===== src/rtl/dff_wr_arbiter.sv =====
// Round-robin write arbiter in front of a shared W-bit enable-style register.
// N requesters compete for ownership. The owner's write strobe and data
// drive the register. A hold timer forces a handoff when others are waiting.
// Optional macro DFF_WR_ARBITER_WRCNT_EN adds a committed-write counter and
// a forced-release pulse output.
module dff_wr_arbiter #(
  parameter int unsigned N        = 4,
  parameter int unsigned W        = 8,
  parameter int unsigned MAX_HOLD = 4,
  parameter int unsigned IDXW     = 2
) (
  input  logic            clk_i,
  input  logic            reset_ni,
  input  logic [N-1:0]    req_i,
  input  logic [N-1:0]    we_i,
  input  logic [N*W-1:0]  wdata_i,
  output logic [N-1:0]    gnt_o,
  output logic [IDXW-1:0] owner_o,
  output logic            busy_o,
  output logic [W-1:0]    q_o
`ifdef DFF_WR_ARBITER_WRCNT_EN
  ,
  output logic [15:0]     wr_count_o,
  output logic            hold_timeout_o
`endif
);

  localparam int unsigned CntW = (MAX_HOLD > 1) ? $clog2(MAX_HOLD) : 1;
  localparam logic [CntW-1:0] MaxCnt = CntW'(MAX_HOLD - 1);

  typedef enum logic [0:0] {StIdle, StGrant} state_e;

  state_e            state_q, state_d;
  logic [IDXW-1:0]   ptr_q, ptr_d;
  logic [CntW-1:0]   cnt_q, cnt_d;
  logic [IDXW-1:0]   owner_q, owner_d;
  logic [N-1:0]      gnt_q, gnt_d;
  logic [W-1:0]      q_q, q_d;
  logic              wr_en;
  logic              forced;

  logic [N-1:0]      others;
  logic [IDXW-1:0]   nxt_ptr;
  logic [IDXW:0]     pick_idle, pick_hand;
  logic [W-1:0]      wsel;

  // First set bit of mask at or above start, wrapping; MSB flags a hit.
  function automatic logic [IDXW:0] rr_pick(input logic [N-1:0] mask,
                                            input logic [IDXW-1:0] start);
    logic            found;
    logic [IDXW-1:0] sel;
    logic [N-1:0]    sh;
    int unsigned     idx;
    found = 1'b0;
    sel   = '0;
    for (int unsigned k = 0; k < N; k++) begin
      idx = (32'(start) + k) % N;
      sh  = mask >> idx;
      if (!found && sh[0]) begin
        found = 1'b1;
        sel   = IDXW'(idx);
      end
    end
    return {found, sel};
  endfunction

  // Arbitration candidates and owner's write data.
  always_comb begin
    others    = req_i & ~gnt_q;
    nxt_ptr   = IDXW'((32'(owner_q) + 32'd1) % N);
    pick_idle = rr_pick(req_i, ptr_q);
    pick_hand = rr_pick(others, nxt_ptr);
    wsel      = '0;
    for (int unsigned i = 0; i < N; i++) begin
      if (gnt_q[i]) wsel = wdata_i[i*W +: W];
    end
  end

  // Next-state: grant selection, hold timer, release and register enable.
  always_comb begin
    state_d = state_q;
    ptr_d   = ptr_q;
    cnt_d   = cnt_q;
    owner_d = owner_q;
    gnt_d   = gnt_q;
    wr_en   = 1'b0;
    forced  = 1'b0;
    unique case (state_q)
      StIdle: begin
        if (pick_idle[IDXW]) begin
          owner_d = pick_idle[IDXW-1:0];
          gnt_d   = N'(1) << pick_idle[IDXW-1:0];
          cnt_d   = '0;
          state_d = StGrant;
        end
      end
      StGrant: begin
        wr_en  = |(gnt_q & we_i);
        forced = (cnt_q == MaxCnt) && (|others);
        if (!(|(req_i & gnt_q)) || forced) begin
          ptr_d = nxt_ptr;
          cnt_d = '0;
          if (pick_hand[IDXW]) begin
            // Zero-gap handoff to the next waiting requester.
            owner_d = pick_hand[IDXW-1:0];
            gnt_d   = N'(1) << pick_hand[IDXW-1:0];
          end else begin
            gnt_d   = '0;
            state_d = StIdle;
          end
        end else if (cnt_q != MaxCnt) begin
          cnt_d = cnt_q + CntW'(1);
        end
      end
      default: begin
        state_d = StIdle;
        gnt_d   = '0;
      end
    endcase
    q_d = wr_en ? wsel : q_q;
  end

  // State, pointer, hold counter and shared register.
  always_ff @(posedge clk_i or negedge reset_ni) begin
    if (!reset_ni) begin
      state_q <= StIdle;
      ptr_q   <= '0;
      cnt_q   <= '0;
      owner_q <= '0;
      gnt_q   <= '0;
      q_q     <= '0;
    end else begin
      state_q <= state_d;
      ptr_q   <= ptr_d;
      cnt_q   <= cnt_d;
      owner_q <= owner_d;
      gnt_q   <= gnt_d;
      if (wr_en) q_q <= q_d;
    end
  end

  assign gnt_o   = gnt_q;
  assign owner_o = owner_q;
  assign busy_o  = |gnt_q;
  assign q_o     = q_q;

`ifdef DFF_WR_ARBITER_WRCNT_EN
  logic [15:0] wr_count_q;
  logic        hold_timeout_q;

  // Committed-write counter and one-cycle forced-release pulse.
  always_ff @(posedge clk_i or negedge reset_ni) begin
    if (!reset_ni) begin
      wr_count_q     <= '0;
      hold_timeout_q <= 1'b0;
    end else begin
      if (wr_en) wr_count_q <= wr_count_q + 16'd1;
      hold_timeout_q <= forced;
    end
  end

  assign wr_count_o     = wr_count_q;
  assign hold_timeout_o = hold_timeout_q;
`endif

endmodule


===== config.mk =====
export PLATFORM = ihp-sg13g2
export DESIGN_NAME = dff_wr_arbiter
export DESIGN_NICKNAME = d
export VERILOG_FILES = /design/src/rtl/dff_wr_arbiter.sv
export SDC_FILE = /design/constraint.sdc
export NUM_CORES = 1
export LEC_CHECK = 0
export BUFFER_PORTS_ARGS = -buffer_cell sg13g2_buf_2
export CORE_AREA = 25 25 116 136
export CTS_CLUSTER_DIAMETER = 150
export DETAILED_ROUTE_END_ITERATION = 6
export DIE_AREA = 0 0 141 161
export SYNTH_ARGS = -nofsm -noshare
export SYNTH_HDL_FRONTEND = slang
export SYNTH_SLANG_ARGS = --single-unit
export TNS_END_PERCENT = 10

===== constraint.sdc =====
create_clock -name clk_i -period 2.1 [get_ports clk_i]
set_input_delay 0.105 -clock clk_i [delete_from_list [all_inputs] [get_ports clk_i]]
set_output_delay 0.105 -clock clk_i [all_outputs]
set_load 0.02 [all_outputs]

==> impl_metrics.py, run 1 <==
metrics = {
    "outcome": {
        "status": "complete, no violations",
    },
    "global_routing": {
        "grt_overflow": 0,
        "grt_pass1_vias": 1410,
        "grt_usage_pct": 3.73,
        "grt_first_pass_wirelength_mm": 9.28,
        "antenna_found_initial": 0,
        "grt_max_degree": 9,
    },
    "drt": {
        "routed_wl_mm": 6.58,
        "wl_metal2_mm": 2.80,
        "drt-initial-drc-count": 72,
        "metal3_length_mm": 3.72,
        "ant_nets": 0,
        "first_pass_iters": 4,
        "wl_per_cell_um": 28.1,
        "metal4_length_um": 65,
        "drcViolationCount": 0,
        "num_vias": 1467,
        "via_per_inst": 6.27,
    },
    "floorplanning": {
        "rows": 28,
        "initial_core_util_pct": 26.0,
        "die-area_um2": 22700,
        "ioPinCount": 57,
        "die_w_um": 141,
        "nWellTaps": 0,
        "fp.dieH_um": 161,
        "fp.coreArea_um2": 9550,
    },
    "sta": {
        "slew_viol_final": 0,
        "fin_worst_skew_ns": 0.00184,
        "finalSetupTns_ns": 0,
        "rsz0062_at_grt": "false",
        "finalSetupViolCount": 0,
        "setup_slack_ns": 0.888,
        "fin_crit_ns": 1.21,
        "worst_pin_slew_ns": 0.506,
        "period_share_pct": 57.7,
        "drv_fanout": 0,
        "slew_headroom_pct": 79.8,
        "hold_viol_final": 0,
        "finalHoldWorstSlack_ns": 0.162,
        "fmax_mhz": 825,
    },
    "pwr": {
        "p_int_w": 0.00128,
        "peakVddDrop_mv": 7.26,
        "comb_power_share_pct": 50.5,
        "p_switching_w": 0.000710,
        "pwr-share-seq_pct": 41.2,
        "power.share.clock_pct": 8.3,
        "power_leakage_nw": 419,
        "p_sw_share_pct": 35.7,
        "pwr_density_cell_nw_per_um2": 647,
    },
    "final_layout": {
        "finalNetCount": 277,
        "fill_cells": 646,
        "antenna_cells": 0,
        "final_util_pct": 32.2,
        "drive_gt1_share_pct": 28.6,
        "seqCellArea_um2": 931,
        "area_delta_synth_final_pct": 24.1,
        "multiInputGateArea_um2": 1460,
    },
    "clock_tree": {
        "cts_tree": "built",
        "root_buffer": "buf_4",
        "clock_path_buffers": 2,
        "cts_resized": 0,
        "cts_setup_buffers": 0,
        "cts.clk_slew.worst_paths_ns": 0.04,
        "htreeDepth": 2,
        "ctsHoldBuffers": 0,
        "cts_sinks": 19,
        "cts_inserted_buffers": 5,
        "clk_latency_ns": 0.18,
    },
    "worst_setup_path": {
        "path_class": "register to register",
        "cp_max_fo": 8,
        "critPathLaunchType": "register",
        "crit_path_end_kind": "register",
        "crit_required_ns": 2.17,
        "crit_arrival_ns": 1.28,
    },
    "yosys": {
        "syn_nets": 209,
        "synthFlopType": "dfrbpq_1",
        "netlist.area_leader.share_pct": 37.5,
        "synth_seq_cells": 19,
        "avgSynthCellArea_um2": 14.9,
        "yosysSeqAreaShare_pct": 37.5,
        "ys_warn_count": 1,
        "synth_area_leader_cell": "dfrbpq_1",
        "synth_area_leaders": "dfrbpq_1 (38%), a21oi_1 (9.5%), mux2_1 (7.3%), a22oi_1 (7.0%), nand2b_1 (5.5%)",
        "synth_area_um2": 2480,
        "ys_types": 29,
        "syn_inst": 167,
    },
    "placed_design": {
        "port_buffers": 56,
        "routabilityCongestion": 0.605,
        "dpl.hpwl_mm": 5.64,
        "dp_slack_ns": 0.893,
    },
    "job": {
        "drv_cap": 0,
    },
    "worst_hold_path": {
        "worstHoldPathType": "primary input to async pin",
    },
}
-- worst max-delay path, stage by stage, from the launching register on --
cell	delay [ns]
dfrbpq_1	0.18
buf_1	0.15
nand2b_2	0.15
nand4_1	0.11
a22oi_1	0.19
nand2b_1	0.14
mux2_1	0.16
-- synth_stat cells (all sizes together), types with 5 or more instances --
cell and number:
a21oi 26, dfrbpq 19, nand2b 18, a22oi 16, o21ai 12, mux2 10, nand3 8, nor2 8
a221oi 6, inv 6, nand2 6, nor2b 6, buf 5
-- final timing paths --
path	depth (start not counted)	from	slack, ns	end
setup / recovery	6	gnt_o[0]	0.89	ptr_q[0]
setup reg to reg	6	gnt_o[0]	0.89	ptr_q[0]
hold / removal	1	reset_ni	0.16	q_o[1]
min in group clk_i	4	wdata_i[17]	0.23	q_o[1]
max in group asynchronous	2	reset_ni	1.67	owner_o[0]
hold reg to reg	2	cnt_q[1]	0.30	cnt_q[1]
-- cells in the final DEF (no fill, tap or decap) --
cell      netlist  layout
buf_2           1      56
a21oi_1        26      26
dfrbpq_1       19      19
a22oi_1        16      16
nand2b_1       15      15
o21ai_1        12      12
mux2_1         10      10
buf_1           2      10
nor2_1          8       8
nand3_1         8       8
inv_1           6       7
nor2b_1         6       6
nand2_1         6       6
a221oi_1        6       6
buf_4           1       5
nand2b_2        3       3
a21o_1          3       3
nand3b_1        3       3
and2_1          3       3
nand4_1         2       2
and3_1          2       2
and4_1          2       2
or2_1           1       1
nor3_2          1       1
or4_1           1       1
and4_2          1       1
or3_2           1       1
nor3_1          1       1
-- through the flow --
step | total power, W | instance area (um2) | instances
detailed placement | 0.00184 | 3000 | 228
CTS | 0.00200 | 3080 | 234
global placement | 0.00183 | 3000 | 228
floorplan | 0.00152 | 2480 | 167
finish | 0.00199 | 3080 | 234
global route | 0.00213 | 3080 | 234
-- logic make-up (layout without fill, tap and decap cells) --
logic type	Yosys count	count (layout)	share of synthesized area [%]
compound gates	63	63	26.0
buf+inv	11	78	3.80
flops	19	19	37.5
mux	10	10	7.32
simple gates	64	64	25.4
-- state kept, by name, indices dropped and copies added (netlist names) --
| register | count |
|---|---|
| q_o | 8 |
| owner_o | 2 |
| cnt_q | 2 |
| ptr_q | 2 |
| gnt_o | 4 |
| state_q | 1 |
-- per-layer routing --
layer | global-route usage [%] | vias up | part of all wire (%)
Metal1 | - | 775 | -
Metal2 | 7.54 | 676 | 43
Metal3 | 7.35 | 16 | 56
Metal4 | 0 | 0 | 0.99
Metal5 | 0 | - | 0
-- power groups by stage --
stage / logic (W) / clock network, W / registers [W]
floorplan: 0.000628 / 0 / 0.000896
global placement: 0.00100 / 0 / 0.000828
detailed placement: 0.00101 / 0 / 0.000825
CTS: 0.00101 / 0.000169 / 0.000823
global route: 0.00110 / 0.000182 / 0.000841
finish: 0.00101 / 0.000166 / 0.000821
-- cell type report --
type                    count  area share, %
clock inverters             1          0.177
clock buffers               5           2.36
multi-input cells         137           47.3
flip-flops and latches     19           30.2
repair buffers             66           18.9
inverters                   6           1.06
Note: power is estimated with default switching activity, not from simulation.
==> run 2: changes to the inputs <==
- clock period: 2.1 -> 1.02 ns (I/O delays scaled with it)
==> run 2 against run 1 <==
  * Clock skew is 0.0058 ns higher
  * Die area is the same
  * Register-to-register slack worse by 0.91 ns
  * Global-route usage increased by 0.64 points
  * Critical endpoint is now gnt_o[1]
  * The flow now finishes with violations (negative setup slack)
  * Setup slack worse by 0.91 ns
  * Power is 130% higher
  * Sequential power increased by 110%
  * Flip-flop and latch count did not move
  * Via count is 10% higher
==> impl_metrics.py, run 2 (same netlist as run 1, synthesis figures left out) <==
metrics = {
    "global_routing": {
        "antenna_found_initial": 0,
        "grt_usage_pct": 4.37,
        "grt_pass1_vias": 1664,
        "grt_overflow": 0,
        "grt_first_pass_wirelength_mm": 11.0,
        "grt_max_degree": 9,
    },
    "final_layout": {
        "layout_common_cells": "buf_2 (66), buf_1 (33), a21oi_1 (25), a22oi_1 (16), dfrbpq_1 (15)",
        "design_area_um2": 3450,
        "largest_reg_flops": 8,
        "area_delta_synth_final_pct": 38.9,
        "drive_gt1_share_pct": 32.7,
        "antenna_cells": 0,
        "fill_cells": 647,
        "finalNetCount": 313,
        "final_common_cell": "buf_2",
    },
    "floorplanning": {
        "fp.dieH_um": 161,
        "fp.coreArea_um2": 9550,
        "rows": 28,
        "die-area_um2": 22700,
        "initial_core_util_pct": 26.0,
        "ioPinCount": 57,
        "nWellTaps": 0,
        "die_w_um": 141,
    },
    "sta": {
        "fin_worst_skew_ns": 0.00763,
        "fin_crit_ns": 1.04,
        "worst_pin_slew_ns": 0.202,
        "rsz0062_at_grt": "true",
        "hold_viol_final": 0,
        "drv_fanout": 0,
        "slew_headroom_pct": 92.0,
        "finalSetupViolCount": 6,
        "finalSetupTns_ns": -0.0531,
        "period_share_pct": 102,
        "fmax_mhz": 959,
        "setup_slack_ns": -0.0232,
        "slew_viol_final": 0,
    },
    "worst_setup_path": {
        "crit_required_ns": 1.09,
        "cp_max_fo": 6,
        "cp_slowest_cell": "dfrbpq_2",
        "rr_endpoint": "gnt_o[1]",
        "path_class": "register to register",
        "cpPeakStageDelay_ns": 0.22,
        "crit_path_end_kind": "register",
        "r2r_start": "gnt_o[0]",
        "rr_worst_depth": 6,
        "crit_chain": "nand2b_2 -> and4_2 -> o21ai_1 -> buf_2 -> and2_2 -> a21oi_1",
        "reg2reg_slack_ns": -0.02,
        "critPathLaunchType": "register",
        "crit_arrival_ns": 1.11,
    },
    "drt": {
        "routed_wl_mm": 7.46,
        "drcViolationCount": 0,
        "first_pass_iters": 4,
        "via_per_inst": 5.94,
        "drt-initial-drc-count": 83,
        "ant_nets": 0,
        "num_vias": 1617,
        "wl_per_cell_um": 27.4,
    },
    "clock_tree": {
        "clk_latency_ns": 0.20,
        "cts_sinks": 19,
        "clock_path_buffers": 2,
        "htreeDepth": 2,
        "ctsHoldBuffers": 0,
        "cts_inserted_buffers": 5,
        "cts.clk_slew.worst_paths_ns": 0.05,
        "root_buffer": "buf_4",
        "cts_tree": "built",
    },
    "pwr": {
        "p_total_w": 0.00456,
        "power_leakage_nw": 396,
        "pwr_density_cell_nw_per_um2": 1320,
        "peakVddDrop_mv": 6.25,
    },
    "outcome": {
        "status": "finished, violations left",
        "violations": "negative setup slack",
    },
    "placed_design": {
        "dpl.hpwl_mm": 6.20,
        "routabilityCongestion": 0.580,
        "port_buffers": 56,
        "postPlaceCellArea_um2": 3210,
    },
    "job": {
        "drv_cap": 0,
    },
    "worst_hold_path": {
        "worstHoldPathType": "primary input to async pin",
    },
}
-- run 2: changes by cell type in the layout (fill, tap and decap cells not counted), sizes merged --
cell  change
buf      +38
-- run 2: metrics by stage --
| stage | setup slack [ns] | utilization, % | hold slack (ns) | cells |
|---|---|---|---|---|
| final | -0.0232 | 36.1 | 0.0735 | 272 |
| after floorplan | -0.0316 | - | 0.148 | 167 |
| after global placement | -0.0687 | 33.6 | 0.266 | 250 |
| after detailed placement | -0.0753 | 33.6 | 0.278 | 250 |
| after global routing | -0.0850 | 36.1 | 0.0667 | 272 |
| after CTS | -0.00471 | 35.5 | 0.0717 | 268 |
-- run 2: worst max-delay path, delay by kind of cell (launching register included) --
family          cells  cell delay [ns]
simple gates        3             0.44
compound gates      2             0.14
buf+inv             1             0.12
flops               1             0.22
-- run 2: metal layers --
layer	wire length [um]	vias to the layer above	track usage, %
Metal5	0	-	0
Metal4	181	0	0
Metal3	3870	34	7.96
Metal2	3400	735	9.66
Metal1	-	848	-
-- run 2: layout make-up --
| cell class | instances | area, um2 | area share [%] |
|---|---|---|---|
| Clock buffer | 7 | 87.1 | 2.53 |
| Clock inverter | 1 | 5.44 | 0.158 |
| Inverter | 6 | 32.7 | 0.948 |
| Sequential cell | 19 | 938 | 27.2 |
| Timing Repair Buffer | 102 | 914 | 26.5 |
| Multi-Input combinational cell | 137 | 1470 | 42.6 |
-- run 2: how the worst max path moves through the flow --
| stage | start | end | slack [ns] | cells after the start |
|---|---|---|---|---|
| 5_1_grt | gnt_o[0] | gnt_o[1] | -0.08 | 6 |
| 3_5_place_dp | gnt_o[0] | gnt_o[1] | -0.08 | 5 |
| 6_report | gnt_o[0] | gnt_o[1] | -0.02 | 6 |
| 2_1_floorplan | gnt_o[3] | owner_o[1] | -0.03 | 6 |
| 3_3_place_gp | gnt_o[0] | gnt_o[1] | -0.07 | 5 |
| 4_1_cts | gnt_o[2] | gnt_o[2] | -0.005 | 6 |
-- run 2: report_power, final --
part | total (W) | internal (W) | switching, W
logic | 0.00246 | 0.00123 | 0.00123
registers | 0.00171 | 0.00153 | 0.000179
clock network | 0.000394 | 0.000205 | 0.000189
total | 0.00456 | 0.00297 | 0.00159
-- run 2: timing repair --
| item | in CTS | in global routing |
|---|---|---|
| setup endpoints to repair | 12 | 15 |
| cloned | 0 | 0 |
| setup buffers | 10 | 4 |
| gates resized for setup | 4 | 6 |
| pin swaps | 6 | 6 |
==> run 3: changes to the inputs <==
- CORE_AREA: 25 25 116 136 -> 25 25 94 110
- DIE_AREA: 0 0 141 161 -> 0 0 119 135
- PLACE_DENSITY: unset -> 0.75
- SKIP_CTS_REPAIR_TIMING: unset -> 1
==> run 3 against run 2 <==
  * The flow still finishes with violations (negative setup slack)
  * Flip-flop and latch count unchanged
  * Cell count down 6.3%
  * Clock skew shrank 0.0016 ns
  * Critical endpoint is now ptr_q[0]
==> impl_metrics.py, run 3 (same netlist as run 1, synthesis figures left out) <==
metrics = {
    "final_layout": {
        "fin_cells": 255,
        "fill_cells": 315,
        "finalNetCount": 296,
        "drive_gt1_share_pct": 34.5,
        "area_delta_synth_final_pct": 35.1,
        "largest_reg_flops": 8,
        "final_common_cell": "buf_2",
        "design_area_um2": 3350,
        "antenna_cells": 0,
        "layout_common_cells": "buf_2 (62), a21oi_1 (24), buf_1 (20), a22oi_1 (16), dfrbpq_1 (15)",
    },
    "pwr": {
        "power.share.clock_pct": 8.5,
        "comb_power_share_pct": 53.6,
        "peakVddDrop_mv": 15.5,
        "power_leakage_nw": 165,
        "p_switching_w": 0.00153,
        "p_sw_share_pct": 34.4,
        "pwr_density_cell_nw_per_um2": 1330,
        "pwr-share-seq_pct": 37.9,
        "p_int_w": 0.00293,
    },
    "worst_setup_path": {
        "crit_arrival_ns": 1.11,
        "cpPeakStageDelay_ns": 0.20,
        "crit_path_end_kind": "register",
        "path_class": "register to register",
        "critPathLaunchType": "register",
        "crit_chain": "nand2b_2 -> nand4_1 -> a22oi_1 -> nand2b_2 -> mux2_1",
        "crit_required_ns": 1.09,
        "crit_top_cell": "nand2b_2",
        "cp_slowest_cell": "dfrbpq_2",
        "cp_max_fo": 4,
    },
    "worst_hold_path": {
        "worstHoldPathType": "primary input to async pin",
    },
    "clock_tree": {
        "cts_sinks": 19,
        "cts_tree": "built",
        "cts_inserted_buffers": 5,
        "clk_latency_ns": 0.19,
        "htreeDepth": 2,
        "cts.clk_slew.worst_paths_ns": 0.04,
        "clock_path_buffers": 2,
        "root_buffer": "buf_4",
    },
    "global_routing": {
        "grt_max_degree": 9,
        "antenna_found_initial": 0,
        "grt_pass1_vias": 1575,
        "grt_first_pass_wirelength_mm": 10.2,
        "grt_overflow": 0,
        "grt_usage_pct": 5.84,
    },
    "outcome": {
        "status": "finished, violations left",
        "violations": "negative setup slack",
    },
    "drt": {
        "metal4_length_um": 251,
        "drcViolationCount": 0,
        "drt-initial-drc-count": 90,
        "routed_wl_mm": 6.87,
        "highest_layer": "Metal4",
        "num_vias": 1580,
        "first_pass_iters": 4,
        "wl_metal2_mm": 3.06,
        "via_per_inst": 6.20,
        "metal3_length_mm": 3.56,
        "wl_per_cell_um": 26.9,
        "ant_nets": 0,
    },
    "floorplanning": {
        "die-area_um2": 16100,
        "die_w_um": 119,
        "fp.coreArea_um2": 5670,
        "nWellTaps": 0,
        "fp.dieH_um": 135,
        "rows": 22,
        "ioPinCount": 57,
        "initial_core_util_pct": 43.8,
    },
    "job": {
        "drv_cap": 0,
    },
    "placed_design": {
        "routabilityCongestion": 0.629,
        "port_buffers": 56,
        "postPlaceCellArea_um2": 3190,
        "dp_slack_ns": -0.0364,
        "dp.cells": 246,
        "dpl.hpwl_mm": 5.87,
    },
    "sta": {
        "fmax_mhz": 967,
        "finalSetupViolCount": 4,
        "setup_slack_ns": -0.0141,
        "hold_viol_final": 0,
        "slew_viol_final": 0,
        "rsz0062_at_grt": "true",
        "period_share_pct": 101,
        "finalHoldWorstSlack_ns": 0.126,
        "worst_pin_slew_ns": 0.202,
        "fin_worst_skew_ns": 0.00600,
        "finalSetupTns_ns": -0.0366,
        "slew_headroom_pct": 91.9,
        "fin_crit_ns": 1.03,
        "drv_fanout": 0,
    },
}
run 3: per-layer routing:
layer,vias to the layer above,track usage (%)
Metal2,708,13.2
Metal5,-,0
Metal4,0,0
Metal3,57,10.5
Metal1,815,-
run 3: critical path, delay by kind of cell (launching register included):
| kind | cells | cell delay (ns) |
|---|---|---|
| AOI/OAI and AO/OA | 1 | 0.18 |
| DFF | 1 | 0.20 |
| muxes | 1 | 0.15 |
| and+or+nand+nor | 3 | 0.38 |
run 3: cell type report:
class                           instances  area [um2]  share of cell area (%)
Multi-Input combinational cell        137        1490                    44.3
Sequential cell                        19         938                    28.0
Timing Repair Buffer                   85         802                    23.9
Clock buffer                            7        87.1                    2.60
Inverter                                6        32.7                   0.975
Clock inverter                          1        5.44                   0.162
run 3: through the flow:
step | util, % | power [W]
after floorplan | - | 0.00315
after global placement | 56.3 | 0.00396
after detailed placement | 56.3 | 0.00399
after CTS | 57.9 | 0.00438
after global routing | 59.1 | 0.00477
final | 59.1 | 0.00446
run 3: path summary, 6_finish.rpt:
path	slack (ns)	endpoint	depth (start not counted)	startpoint
max	-0.01	ptr_q[0]	5	gnt_o[2]
min	0.13	q_o[4]	1	reset_ni
max reg2reg	-0.01	ptr_q[0]	5	gnt_o[2]
min reg2reg	0.30	gnt_o[1]	2	gnt_o[1]
max in group asynchronous	0.62	q_o[2]	2	reset_ni
min in group clk_i	0.17	q_o[5]	4	wdata_i[21]
run 3: power groups by stage:
| stage | clock [W] | combinational [W] | sequential [W] |
|---|---|---|---|
| 6_report | 0.000377 | 0.00239 | 0.00169 |
| 4_1_cts | 0.000386 | 0.00230 | 0.00170 |
| 3_5_place_dp | 0 | 0.00229 | 0.00171 |
| 2_1_floorplan | 0 | 0.00129 | 0.00186 |
| 3_3_place_gp | 0 | 0.00227 | 0.00170 |
| 5_1_grt | 0.000422 | 0.00262 | 0.00173 |
